--- src/rtl/approx_mac_accum_pkg.sv ---
// Shared types and defaults for the approximate multiply-accumulate slice.
package mac_pkg;

  typedef enum logic [1:0] {
    IDLE = 2'd0,
    ACC  = 2'd1,
    DONE = 2'd2
  } state_t;

  localparam int unsigned DEF_WIDTH       = 8;
  localparam int unsigned DEF_ACC_W       = 20;
  localparam int unsigned DEF_APPROX_BITS = 4;
  localparam int unsigned DEF_LEN         = 16;

  // Bits needed to hold a term count from 0 up to and including len.
  function automatic int unsigned count_w(input int unsigned len);
    return (len < 1) ? 1 : $clog2(len + 1);
  endfunction

endpackage

--- src/rtl/approx_mac_accum_loa_adder.sv ---
// Lower-part-OR adder: OR gates in the low APPROX_BITS, exact ripple above.
module loa_adder #(
  parameter int unsigned ACC_W       = 20,
  parameter int unsigned APPROX_BITS = 4
) (
  input  logic [ACC_W-1:0] x,
  input  logic [ACC_W-1:0] y,
  output logic [ACC_W-1:0] sum,
  output logic             cout
);

  logic [ACC_W:APPROX_BITS] c;

  if (APPROX_BITS > 0) begin : g_lo
    assign sum[APPROX_BITS-1:0] = x[APPROX_BITS-1:0] | y[APPROX_BITS-1:0];
    // Carry into the exact part is guessed from the top approximate bit pair.
    assign c[APPROX_BITS] = x[APPROX_BITS-1] & y[APPROX_BITS-1];
  end else begin : g_exact
    assign c[APPROX_BITS] = 1'b0;
  end

  for (genvar i = APPROX_BITS; i < ACC_W; i++) begin : g_fa
    assign sum[i]  = x[i] ^ y[i] ^ c[i];
    assign c[i+1]  = (x[i] & y[i]) | (c[i] & (x[i] ^ y[i]));
  end

  assign cout = c[ACC_W];

endmodule

--- src/rtl/approx_mac_accum.sv ---
// Streams operand pairs in, accumulates LEN approximate products, emits one result.
module approx_mac_accum
  import mac_pkg::*;
#(
  parameter int unsigned WIDTH       = DEF_WIDTH,
  parameter int unsigned ACC_W       = DEF_ACC_W,
  parameter int unsigned APPROX_BITS = DEF_APPROX_BITS,
  parameter int unsigned LEN         = DEF_LEN
) (
  input  logic             clk,
  input  logic             rst,
  input  logic             in_valid,
  output logic             in_ready,
  input  logic [WIDTH-1:0] a,
  input  logic [WIDTH-1:0] b,
  output logic             out_valid,
  input  logic             out_ready,
  output logic [ACC_W-1:0] out_acc,
  output logic             out_ovf
);

  localparam int unsigned CW = count_w(LEN);
  localparam logic [CW-1:0] LAST_IDX = CW'(LEN - 1);

  state_t             state;
  logic [CW-1:0]      count;
  logic [ACC_W-1:0]   acc;
  logic               ovf;
  logic [2*WIDTH-1:0] prod;
  logic [ACC_W-1:0]   p_ext;
  logic [ACC_W-1:0]   sum;
  logic               cout;
  logic               take;
  logic               give;

  assign prod  = a * b;
  assign p_ext = ACC_W'(prod);
  assign take  = in_valid & in_ready;
  assign give  = out_valid & out_ready;

  loa_adder #(
    .ACC_W       (ACC_W),
    .APPROX_BITS (APPROX_BITS)
  ) u_loa (
    .x    (acc),
    .y    (p_ext),
    .sum  (sum),
    .cout (cout)
  );

  // FSM, term counter, accumulator and registered handshake/result outputs.
  // IDLE and ACC share one transfer path: acc/ovf are already 0 in IDLE,
  // and the last-term test count==LEN-1 also covers LEN==1 from IDLE.
  always_ff @(posedge clk) begin
    if (rst) begin
      state     <= IDLE;
      count     <= '0;
      acc       <= '0;
      ovf       <= 1'b0;
      in_ready  <= 1'b1;
      out_valid <= 1'b0;
      out_acc   <= '0;
      out_ovf   <= 1'b0;
    end else begin
      case (state)
        IDLE, ACC: begin
          if (take) begin
            acc   <= sum;
            ovf   <= ovf | cout;
            count <= count + 1'b1;
            if (count == LAST_IDX) begin
              state     <= DONE;
              in_ready  <= 1'b0;
              out_valid <= 1'b1;
              out_acc   <= sum;
              out_ovf   <= ovf | cout;
            end else begin
              state <= ACC;
            end
          end
        end
        DONE: begin
          if (give) begin
            state     <= IDLE;
            count     <= '0;
            acc       <= '0;
            ovf       <= 1'b0;
            in_ready  <= 1'b1;
            out_valid <= 1'b0;
            out_acc   <= '0;
            out_ovf   <= 1'b0;
          end
        end
        default: begin
          state     <= IDLE;
          count     <= '0;
          acc       <= '0;
          ovf       <= 1'b0;
          in_ready  <= 1'b1;
          out_valid <= 1'b0;
          out_acc   <= '0;
          out_ovf   <= 1'b0;
        end
      endcase
    end
  end

endmodule

--- config.mk ---
export PLATFORM = ihp-sg13g2
export DESIGN_NAME = approx_mac_accum
export DESIGN_NICKNAME = d
export VERILOG_FILES = /design/src/rtl/approx_mac_accum_pkg.sv /design/src/rtl/approx_mac_accum_loa_adder.sv /design/src/rtl/approx_mac_accum.sv
export SDC_FILE = /design/constraint.sdc
export NUM_CORES = 1
export LEC_CHECK = 0
export BUFFER_PORTS_ARGS = -buffer_cell sg13g2_buf_2
export CAP_MARGIN = 20
export CORE_MARGIN = 30
export CORE_UTILIZATION = 45
export DETAILED_ROUTE_END_ITERATION = 7
export HOLD_SLACK_MARGIN = 0.06
export PLACE_DENSITY = 0.67
export SKIP_CTS_REPAIR_TIMING = 1
export SYNTH_ARGS = -nofsm -noshare
export SYNTH_HDL_FRONTEND = slang
export SYNTH_SLANG_ARGS = --single-unit
--- constraint.sdc ---
create_clock -name clk -period 4.8 [get_ports clk]
set_input_delay 0.24 -clock clk [delete_from_list [all_inputs] [get_ports clk]]
set_output_delay 0.24 -clock clk [all_outputs]
set_load 0.05 [all_outputs]
--- ihp-sg13g2_excerpts/config.mk ---
# Excerpt of ihp-sg13g2/config.mk
# The design's config.mk overrides what is set with ?=.
export DONT_USE_CELLS += \
sg13g2_lgcp_1 \
sg13g2_sighold \
sg13g2_slgcp_1 \
sg13g2_dfrbp_2
export IO_PLACER_V ?= Metal2
export IO_PLACER_H ?= Metal3
export MIN_ROUTING_LAYER    ?= Metal2
export MAX_ROUTING_LAYER    ?= Metal5
--- ihp-sg13g2_excerpts/tech.lef ---
# Excerpt of ihp-sg13g2/lef/sg13g2_tech.lef
LAYER Metal2
  TYPE ROUTING ;
  DIRECTION VERTICAL ;
  PITCH 0.48 ;
  WIDTH 0.20 ;
END Metal2
LAYER Metal3
  TYPE ROUTING ;
  DIRECTION HORIZONTAL ;
  PITCH 0.42 ;
  WIDTH 0.20 ;
END Metal3
LAYER Metal4
  TYPE ROUTING ;
  DIRECTION VERTICAL ;
  PITCH 0.48 ;
  WIDTH 0.20 ;
END Metal4
LAYER Metal5
  TYPE ROUTING ;
  DIRECTION HORIZONTAL ;
  PITCH 0.42 ;
  WIDTH 0.20 ;
END Metal5
# Excerpt of ihp-sg13g2/lef/sg13g2_stdcell.lef
SITE CoreSite
  CLASS CORE ;
  SIZE 0.48 BY 3.78 ;
END CoreSite
--- ihp-sg13g2_excerpts/setRC.tcl ---
# Excerpt of ihp-sg13g2/setRC.tcl
# Resistance in kohm and capacitance in pF, per um of wire. Final timing uses extracted values instead.
set_layer_rc -layer Metal2 -resistance 2.53519E-03 -capacitance 1.69121E-04
set_layer_rc -layer Metal3 -resistance 1.54329E-03 -capacitance 1.82832E-04
set_layer_rc -layer Metal4 -resistance 6.31424E-04 -capacitance 1.66454E-04
set_layer_rc -layer Metal5 -resistance 6.84051E-04 -capacitance 8.57431E-05
set_wire_rc -signal -resistance 2.07259E-03 -capacitance 1.73072E-04
set_wire_rc -clock -resistance 2.48603E-03 -capacitance 1.44812E-04
--- ihp-sg13g2_excerpts/cells.lib ---
/* Excerpt of the cell library that the flow read, with its values unchanged. Cells: for some kinds
   of gate, the type with the most instances after synthesis of run 1. It also covers part of the
   worst setup path after synthesis of run 1. Delay tables are given for some arcs of that path, cut
   to the rows and columns near its slews and loads. Where several tables fit an arc's edges, the
   slowest sets its delay; tables that set no delay on this path are left out. Other cells,
   attributes and tables are omitted. */
/* ihp-sg13g2/lib/sg13g2_stdcell_typ_1p20V_25C.lib */
library (sg13g2_stdcell_typ_1p20V_25C) {
  delay_model : table_lookup;
  capacitive_load_unit (1,pf);
  leakage_power_unit : "1pW";
  time_unit : "1ns";
  voltage_unit : "1V";
  nom_temperature : 25;
  nom_voltage : 1.2;
  operating_conditions (sg13g2_stdcell_typ_1p20V_25C) {
    process : 1;
    temperature : 25;
    voltage : 1.2;
  }
  lu_table_template (TIMING_DELAY_7x7ds1) {
    variable_1 : input_net_transition;
    variable_2 : total_output_net_capacitance;
  }
  cell (sg13g2_a21o_1) {
    area : 12.7008;
    pin (X) {
      direction : "output";
      function : "((A1*A2)+B1)";
      timing () {
        related_pin : "A2";
        timing_sense : positive_unate;
        timing_type : combinational;
        when : "!B1";
        cell_fall (TIMING_DELAY_7x7ds1) {
          index_1 ("0.0186, 0.0966");
          index_2 ("0.001, 0.0234, 0.039");
          values ( \
            "0.100553, 0.165033, 0.201213", \
            "0.131804, 0.196942, 0.23306" \
          );
        }
      }
    }
    pin (A1) {
      direction : "input";
      capacitance : 0.00271758;
    }
    pin (A2) {
      direction : "input";
      capacitance : 0.00280734;
    }
    pin (B1) {
      direction : "input";
      capacitance : 0.00263163;
    }
  }
  cell (sg13g2_a21oi_1) {
    area : 9.072;
    cell_leakage_power : 114.477;
    pin (Y) {
      direction : "output";
      function : "!((A1*A2)+B1)";
    }
    pin (A1) {
      direction : "input";
      capacitance : 0.00301392;
    }
    pin (A2) {
      direction : "input";
      capacitance : 0.00304949;
    }
    pin (B1) {
      direction : "input";
      capacitance : 0.00287829;
    }
  }
  cell (sg13g2_buf_4) {
    area : 14.5152;
    pin (X) {
      direction : "output";
      function : "A";
      timing () {
        related_pin : "A";
        timing_sense : positive_unate;
        timing_type : combinational;
        cell_rise (TIMING_DELAY_7x7ds1) {
          index_1 ("0.0186, 0.0966, 0.174");
          index_2 ("0.001, 0.0936");
          values ( \
            "0.0708627, 0.146472", \
            "0.112562, 0.189354", \
            "0.142069, 0.221334" \
          );
        }
      }
    }
    pin (A) {
      direction : "input";
      capacitance : 0.00370215;
    }
  }
  cell (sg13g2_mux2_1) {
    area : 18.144;
    pin (X) {
      direction : "output";
      function : "(!S*A0)+(S*A1)";
      timing () {
        related_pin : "S";
        timing_sense : negative_unate;
        timing_type : combinational;
        when : "(A0 * !A1)";
        cell_fall (TIMING_DELAY_7x7ds1) {
          index_1 ("0.0186, 0.0966, 0.174");
          index_2 ("0.001, 0.0234");
          values ( \
            "0.138607, 0.204684", \
            "0.171992, 0.237997", \
            "0.193266, 0.259153" \
          );
        }
      }
    }
    pin (A0) {
      direction : "input";
      capacitance : 0.00278055;
    }
    pin (A1) {
      direction : "input";
      capacitance : 0.00288461;
    }
    pin (S) {
      direction : "input";
      capacitance : 0.00505031;
    }
  }
  cell (sg13g2_nand2_1) {
    area : 7.2576;
    cell_leakage_power : 81.2456;
    pin (Y) {
      direction : "output";
      function : "!(A*B)";
    }
    pin (A) {
      direction : "input";
      capacitance : 0.00288593;
    }
    pin (B) {
      direction : "input";
      capacitance : 0.00297812;
    }
  }
  cell (sg13g2_nand2_2) {
    area : 10.8864;
    pin (Y) {
      direction : "output";
      function : "!(A*B)";
      timing () {
        related_pin : "B";
        timing_sense : negative_unate;
        timing_type : combinational;
        cell_fall (TIMING_DELAY_7x7ds1) {
          index_1 ("0.0186, 0.0966, 0.174");
          index_2 ("0.001, 0.0468");
          values ( \
            "0.0335398, 0.133185", \
            "0.0573555, 0.170153", \
            "0.0707263, 0.201703" \
          );
        }
      }
    }
    pin (A) {
      direction : "input";
      capacitance : 0.00559162;
    }
    pin (B) {
      direction : "input";
      capacitance : 0.00571313;
    }
  }
  cell (sg13g2_nor2_1) {
    area : 7.2576;
    cell_leakage_power : 82.9235;
    pin (Y) {
      direction : "output";
      function : "!(A+B)";
    }
    pin (A) {
      direction : "input";
      capacitance : 0.00304068;
    }
    pin (B) {
      direction : "input";
      capacitance : 0.00291906;
    }
  }
  cell (sg13g2_or3_1) {
    area : 12.7008;
    pin (X) {
      direction : "output";
      function : "(A+B+C)";
      timing () {
        related_pin : "A";
        timing_sense : positive_unate;
        timing_type : combinational;
        cell_fall (TIMING_DELAY_7x7ds1) {
          index_1 ("0.0966, 0.174");
          index_2 ("0.001, 0.0234");
          values ( \
            "0.159973, 0.235072", \
            "0.178827, 0.255109" \
          );
        }
      }
    }
    pin (A) {
      direction : "input";
      capacitance : 0.00259423;
    }
    pin (B) {
      direction : "input";
      capacitance : 0.00252763;
    }
    pin (C) {
      direction : "input";
      capacitance : 0.00240308;
    }
  }
  cell (sg13g2_xnor2_1) {
    area : 14.5152;
    cell_leakage_power : 194.767;
    pin (Y) {
      direction : "output";
      function : "!(A^B)";
    }
    pin (A) {
      direction : "input";
      capacitance : 0.00562179;
    }
    pin (B) {
      direction : "input";
      capacitance : 0.00508831;
    }
  }
}
### The excerpt's cells in the synthesized netlist of run 1

Cells by type:

| cell | count | area of all instances (sq um) |
|---|---|---|
| nand2_1 | 151 | 1,095.9 |
| xnor2_1 | 83 | 1,204.8 |
| nor2_1 | 78 | 566.1 |
| a21oi_1 | 77 | 698.5 |
| a21o_1 | 15 | 190.5 |
| buf_4 | 7 | 101.6 |
| or3_1 | 7 | 88.9 |
| mux2_1 | 6 | 108.9 |
| nand2_2 | 6 | 65.3 |
| other types (27) | 440 | 6,520.3 |
| all cells | 870 | 10,640.8 |

### Worst setup path after synthesis of run 1, arc by arc

No wires, ideal clock.

| start of the path | value |
|---|---|
| kind | input-to-reg |
| input arrival | 0.2400 ns |

Arcs:

| cell | timing arc | edges | input slew (ns) | load (pF) | arc delay (ns) | output arrival (ns) |
|---|---|---|---|---|---|---|
| buf_8 | A to X | rise to rise | 0.0000 | 0.0323 | 0.0590 | 0.2990 |
| nand2_2 | B to Y | rise to fall | 0.0287 | 0.0230 | 0.0852 | 0.3843 |
| xnor2_1 | A to Y | fall to fall | 0.0788 | 0.0056 | 0.1185 | 0.5027 |
| xnor2_1 | A to Y | fall to rise | 0.0576 | 0.0235 | 0.2031 | 0.7059 |
| xnor2_1 | A to Y | rise to fall | 0.2219 | 0.0150 | 0.1820 | 0.8879 |
| or3_1 | A to X | fall to fall | 0.1253 | 0.0060 | 0.1838 | 1.0717 |
| nand4_1 | D to Y | fall to rise | 0.0437 | 0.0031 | 0.0515 | 1.1232 |
| nand4_1 | D to Y | rise to fall | 0.0541 | 0.0026 | 0.1073 | 1.2305 |
| buf_2 | A to X | fall to fall | 0.0752 | 0.0146 | 0.1059 | 1.3364 |
| o21ai_1 | A2 to Y | fall to rise | 0.0370 | 0.0039 | 0.0857 | 1.4222 |
| buf_4 | A to X | rise to rise | 0.0772 | 0.0268 | 0.1235 | 1.5457 |
| nand2_2 | B to Y | rise to fall | 0.0456 | 0.0130 | 0.0692 | 1.6149 |
| (+2 left out) | -- | -- | -- | -- | -- | -- |
| xnor2_1 | B to Y | fall to rise | 0.0487 | 0.0172 | 0.1565 | 2.0882 |
| a21o_1 | A1 to X | rise to rise | 0.1836 | 0.0031 | 0.1511 | 2.2392 |
| a22oi_1 | A1 to Y | rise to fall | 0.0331 | 0.0085 | 0.0830 | 2.3222 |
| nor3_1 | B to Y | fall to rise | 0.0806 | 0.0093 | 0.1661 | 2.4884 |
| o21ai_1 | A2 to Y | rise to fall | 0.1573 | 0.0028 | 0.0819 | 2.5702 |
| a21o_1 | A2 to X | fall to fall | 0.0489 | 0.0115 | 0.1432 | 2.7134 |
| a21oi_2 | A1 to Y | fall to rise | 0.0524 | 0.0154 | 0.0972 | 2.8106 |
| nand2_1 | B to Y | rise to fall | 0.0940 | 0.0115 | 0.1082 | 2.9188 |
| a21oi_2 | A1 to Y | fall to rise | 0.0838 | 0.0214 | 0.1267 | 3.0455 |
| and3_2 | C to X | rise to rise | 0.1171 | 0.0102 | 0.1791 | 3.2246 |
| mux2_1 | S to X | rise to fall | 0.0486 | 0.0022 | 0.1551 | 3.3797 |
| or2_1 | B to X | fall to fall | 0.0334 | 0.0014 | 0.0934 | 3.4730 |

| end of the path | value |
|---|---|
| arrival | 3.4730 ns |
| data required time | 4.6809 ns |
| path slack | 1.2079 ns |

==> results.md, run 1 <==
* RD Place Congestion at approximately 0.48
* Finished Core Util at 48.2%
* Critical path class: input port to flop
* Yosys Warn Count at 1
* Crit Path Max Fanout at 8
* Cell Area, Synth at 10,600 um2
* Nets at 968
* CP max-delay cell: o21ai_1
* Port Buffers at 42
* Cell taking the most area after synthesis: dfrbpq_1
* Initial Util at around 46%
* Unique masters post-synth at 36
* Longest Clk Path Bufs at 2
* Sum Neg Setup Slack at 0 ns
* Chip Width at roughly 210 um
* Max-fanout violation count at 0
* Die Y at around 210 um
* Avg WL per Cell at 20.4 um
* Data required, critical path at around 4.9 ns
* CP Launch Type: input port
* DIE AREA at between 40,000 and 50,000 um2
* First-pass GRT wire length at approximately 32,000 um
* CTS root buf: buf_8
* Remaining routing DRC violations at 0
* Worst-Margin Slew at roughly 0.43 ns
* Routed vias/inst at 5.90
* Final Hold Vio Count at 0
* Post-DRT Antenna Nets at 0
* IO Pins at 43
* Antenna Cells at 0
* Worst Path Arrival at approximately 4.5 ns
* CORE AREA at about 23,000 um2
* Synth top cells by count: 151 x nand2_1, 83 x xnor2_1, 78 x nor2_1
* Seq/Total Area, Yosys at roughly a quarter
* Starting DRC count in detailed routing at 307
* Total CTS buffers at 9
* Synth top area cells: dfrbpq_1 23%, xnor2_1 11%, nand2_1 10%
* Pwr dens at around 160 nW/um2
* Final setup vio count at 0
* Via count at 5,613
* Count leader, synth: nand2_1
* WL final at roughly 20,000 um
* RSZ-0062 raised after global routing: no
* Slew Viols, Final at 0
* Min-Delay Path Class: flop to flop
* Hpwl dp at around 16,000 um
* Final period util at between 90% and 100%
* Pre-antenna DRT Iters at 4
* Max-Cap Viols at 0
* Relative slew slack at 82.7%
* Largest net degree at the start of global routing at 9
* Share of layout cells above drive strength 1 at 7.36%
* Outcome: complete, no violations
* Syn Area/Cell at 12.2 um2
* Sink Count at roughly 50
* Vias in the first global route at ~5,400
* Lkg Pwr at slightly below 800 nW
* Mapped Cells at 870
* VDD IR max at between 0.002 and 0.003 V
* CTS tree: done
* Clock Latency Late Sink at 0.17 ns
* Total grt overflow at 0
* Top_reg_cell synth: dfrbpq_1
* Seq cells post-synth at 51
* Worst setup EP type: flop
* Clock-pin slew on the worst setup and hold paths at ~0.030 ns
* Max Fclk at 228 MHz
* GRT Util Overall at 5.60%
* Skew final at about 0.0032 ns
* Tapcells at 0
* Final worst path period need at roughly 4.4 ns
* Std cell rows at 40
* Fillers at about 1,500
* Synth top area share at 23.5%
* Initial antenna violation count at 0
* Area grow syn2layout at 4.91%
* Max incr delay on CP at 0.41 ns
* H-tree Lvls at 3
kinds of logic after synthesis:
group,share of synthesized area (%)
AOI/OAI and AO/OA,19.2
xor gates and xnor gates,16.1
buffers and inverters,8.63
DFF,23.5
muxes,1.02
other,0.0682
and+or+nand+nor,31.5
area by class of cell:
cell class	instances	area (um2)	area share, %
Inverter	29	158	1.41
Multi-Input combinational cell	723	7220	64.7
Tie cell	51	370	3.32
Timing Repair Buffer	83	680	6.09
Clock inverter	5	27.2	0.244
Clock buffer	9	212	1.90
Sequential cell	51	2500	22.4
per-layer routing:
| metal | wire length [um] | vias up | track usage, % | share of wire (%) |
|---|---|---|---|---|
| Metal2 | 11300 | 2484 | 14.6 | 58 |
| Metal1 | - | 3054 | - | - |
| Metal4 | 184 | 5 | 0 | 0.95 |
| Metal5 | 21 | - | 0 | 0.11 |
| Metal3 | 7890 | 70 | 8.49 | 41 |
final timing paths:
path | start | to | slack [ns] | cells after the start
setup reg to reg | acc[3] | acc[19] | 1.71 | 19
setup / recovery | a[0] | acc[19] | 0.41 | 25
hold / removal | out_acc[3] | out_acc[3] | 0.28 | 2
hold reg to reg | out_acc[3] | out_acc[3] | 0.28 | 2
through the flow:
stage	cells	area, um2	hold slack, ns	worst slack [ns]	power [mW]
6_report	951	11200	0.280	0.407	1.79
5_1_grt	951	11200	0.300	0.0714	1.93
4_1_cts	951	11200	0.283	0.439	1.80
3_5_place_dp	937	10900	0.274	0.256	1.55
3_3_place_gp	937	10900	0.274	0.395	1.54
2_1_floorplan	920	11000	0.263	1.21	1.42
report_power, final:
group	total, mW	internal (mW)	switching, mW
sequential	0.649	0.624	0.0249
clock	0.249	0.141	0.107
combinational	0.895	0.369	0.527
total	1.79	1.13	0.658
registers in the layout, indices dropped and copies added (netlist names):
name / count
acc: 20
count: 5
in_ready: 1
out_acc: 20
out_ovf: 1
out_valid: 1
ovf: 1
state: 2
worst max-delay path, delay by kind of cell:
| family | cells | cell delay (ns) |
|---|---|---|
| AND/OR/NAND/NOR | 10 | 1.61 |
| AO/OA/AOI/OAI | 8 | 1.47 |
| buffers and inverters | 2 | 0.23 |
| multiplexers | 2 | 0.31 |
| XOR/XNOR | 3 | 0.58 |
placed cells by master, fill, tap and decap left out, types with 32 or more instances in the layout:
master,count
nand2_1,151
xnor2_1,83
nor2_1,78
a21oi_1,77
o21ai_1,67
dfrbpq_1,51
tiehi,51
buf_2,43
buf_1,40
xor2_1,35
inv_1,34
and2_1,32
Note: power is estimated with default switching activity, not from simulation.
==> inputs of run 2 (changes only) <==
PLACE_DENSITY = unset   (was 0.67)
==> results.md, run 2 (synthesis gave the netlist of run 1 again) <==
* Outcome: complete, no violations
* Tapcells at 0 (unchanged)
* Metal3 Wirelength at 8190 um (+3.8%)
* Relative slew slack at 82.6% (-0.10 points)
* Post-DRT Antenna Nets at 0 (unchanged)
* Final setup vio count at 0 (unchanged)
* CORE AREA at 23,200 um2 (unchanged)
* Dpl cell area at 10,900 um2 (-0.18%)
* Final period util at 90.5% (-1.0 points)
* Routed length on Metal2 at 10,800 um (-4.6%)
* Routed vias/inst at 5.81 (-1.5%)
* Hpwl dp at 16,000 um (+0.20%)
* Crit Path Max Fanout at 8 (unchanged)
* RD Place Congestion at 0.488 (+0.81%)
* Via count at 5,511 (-1.8%)
* Pre-antenna DRT Iters at 4 (unchanged)
* CTS root buf: buf_8
* Final worst path period need at 4.35 ns (-0.0478 ns)
* Skew final at 0.00220 ns (-0.00104 ns)
* WHS Endpoint: out_acc[12]
* Int Power at 1.13 mW (about the same)
* Data required, critical path at 4.86 ns (about the same)
* Port Buffers at 42 (unchanged)
* Starting DRC count in detailed routing at 261 (-15%)
* Worst setup EP type: flop
* CP max-delay cell: o21ai_1
* Worst Setup SP: a[2]
* Commonest cells after routing, fill and taps aside: 151 x nand2_1, 83 x xnor2_1, 78 x nor2_1, 77 x a21oi_1, 67 x o21ai_1
* Initial Util at 46.0% (unchanged)
* Clock Latency Late Sink at 0.18 ns (about the same)
* Worst Path Arrival at 4.41 ns (-0.04 ns)
* Cells on worst reg2reg path at 20 (+1)
* Design Area, Final at 11,100 um2 (-0.18%)
* Max-fanout violation count at 0 (unchanged)
* Metal4 WL post-DR at 403 um (+120%)
* RSZ-0062 raised after global routing: no
* Critical path class: input port to flop
* CP Launch Type: input port
* Switching share of power at 36.7% (-0.050 points)
* Total CTS buffers at 9 (unchanged)
* Sink Count at 51 (unchanged)
* Avg WL per Cell at 20.5 um (+0.20%)
* R2R Path End: acc[19]
* GRT Util Overall at 5.65% (+0.047 points)
* Clock Power Share at 13.8% (about the same)
* Hold Path Depth at 2 (unchanged)
* R2R Setup Slk at 1.75 ns (+0.04 ns)
* IO Pins at 43 (unchanged)
* Nets at 965 (-0.31%)
* Total grt overflow at 0 (unchanged)
* Remaining routing DRC violations at 0 (unchanged)
* Gate power share at 50.0% (about the same)
* Lkg Pwr at 785 nW (+1.6%)
* Commonest non-fill, non-tap cell in the layout: nand2_1
* H-tree Lvls at 3 (unchanged)
* Top routing layer in use: Metal4
* Max-Cap Viols at 0 (unchanged)
* VDD IR max at 0.00219 V (-21%)
* Reg2reg start: acc[3]
* Clock-pin slew on the worst setup and hold paths at 0.03 ns (about the same)
* Vias in the first global route at 5,440 (unchanged)
* Slew Viols, Final at 0 (unchanged)
* CTS tree: done
* Longest Clk Path Bufs at 2 (unchanged)
* Max incr delay on CP at 0.41 ns (about the same)
* Largest registers: acc x20, out_acc x20, count x5
* Die Y at 214 um (unchanged)
* Initial antenna violation count at 0 (unchanged)
* First-pass GRT wire length at 31,700 um (about the same)
* Std cell rows at 40 (unchanged)
* Worst hold margin at 0.232 ns (-0.0479 ns)
* Largest net degree at the start of global routing at 9 (unchanged)
* Worst-Margin Slew at 0.437 ns (+0.00251 ns)
* Switching pwr at 0.657 mW (-0.25%)
* Area grow syn2layout at 4.72%
* DIE AREA at 45,700 um2 (unchanged)
* Share of layout cells above drive strength 1 at 7.49% (+0.13 points)
* WL final at 19,400 um (-0.11%)
* Hold Startpoint: rst
* Final Hold Vio Count at 0 (unchanged)
* Pwr dens at 161 nW/um2 (about the same)
* Min-Delay Path Class: input port to flop
* Max Fclk at 230 MHz (+1.1%)
* Seq pwr share at 36.3% (about the same)
* Chip Width at 214 um (unchanged)
* Sum Neg Setup Slack at 0 ns (unchanged)
* Antenna Cells at 0 (unchanged)
==> run 2: cell types whose count changed in the layout (fill, tap and decap cells not counted), sizes merged <==
cell	before	now
buf	92	89
==> run 2: layer usage <==
metal,up-vias,GRT usage (%)
Metal1,3044,-
Metal2,2389,14.1
Metal3,78,8.97
Metal4,0,0.00961
Metal5,-,0
==> run 2: critical path, delay by kind of cell <==
| family | cells | cell delay (ns) |
|---|---|---|
| AO/OA/AOI/OAI | 9 | 1.58 |
| buffers and inverters | 2 | 0.26 |
| AND/OR/NAND/NOR | 9 | 1.48 |
| multiplexers | 2 | 0.30 |
| XOR/XNOR | 3 | 0.56 |
==> run 2: per-stage QoR <==
step                      power, mW  setup WS [ns]  utilization [%]  std cells
after floorplan                1.42           1.21                -        920
after global placement         1.54          0.395             47.1        934
after detailed placement       1.54          0.285             47.1        934
after CTS                      1.79          0.483             48.1        948
after global routing           1.93         0.0577             48.1        948
final                          1.79          0.455             48.1        948
==> run 2: how the worst max path moves through the flow <==
stage	endpoint	slack, ns	cells after the start
finish	acc[19]	0.45	25
floorplan	acc[19]	1.21	26
global placement	acc[19]	0.39	25
global route	acc[19]	0.06	25
CTS	acc[19]	0.48	25
detailed placement	acc[19]	0.29	25
==> run 2: power by group through the flow <==
stage | combinational (mW) | sequential, mW | clock, mW
finish | 0.895 | 0.650 | 0.246
global route | 1.01 | 0.654 | 0.269
CTS | 0.891 | 0.650 | 0.252
detailed placement | 0.887 | 0.656 | 0
global placement | 0.883 | 0.655 | 0
floorplan | 0.776 | 0.644 | 0
==> run 2: area by class of cell <==
| class | instances | area (um2) |
|---|---|---|
| Clock buffer | 9 | 212 |
| Clock inverter | 5 | 27.2 |
| Fill cell | 1463 | 12000 |
| Inverter | 29 | 158 |
| Multi-Input combinational cell | 723 | 7220 |
| Sequential cell | 51 | 2500 |
| Tie cell | 51 | 370 |
| Timing Repair Buffer | 80 | 660 |
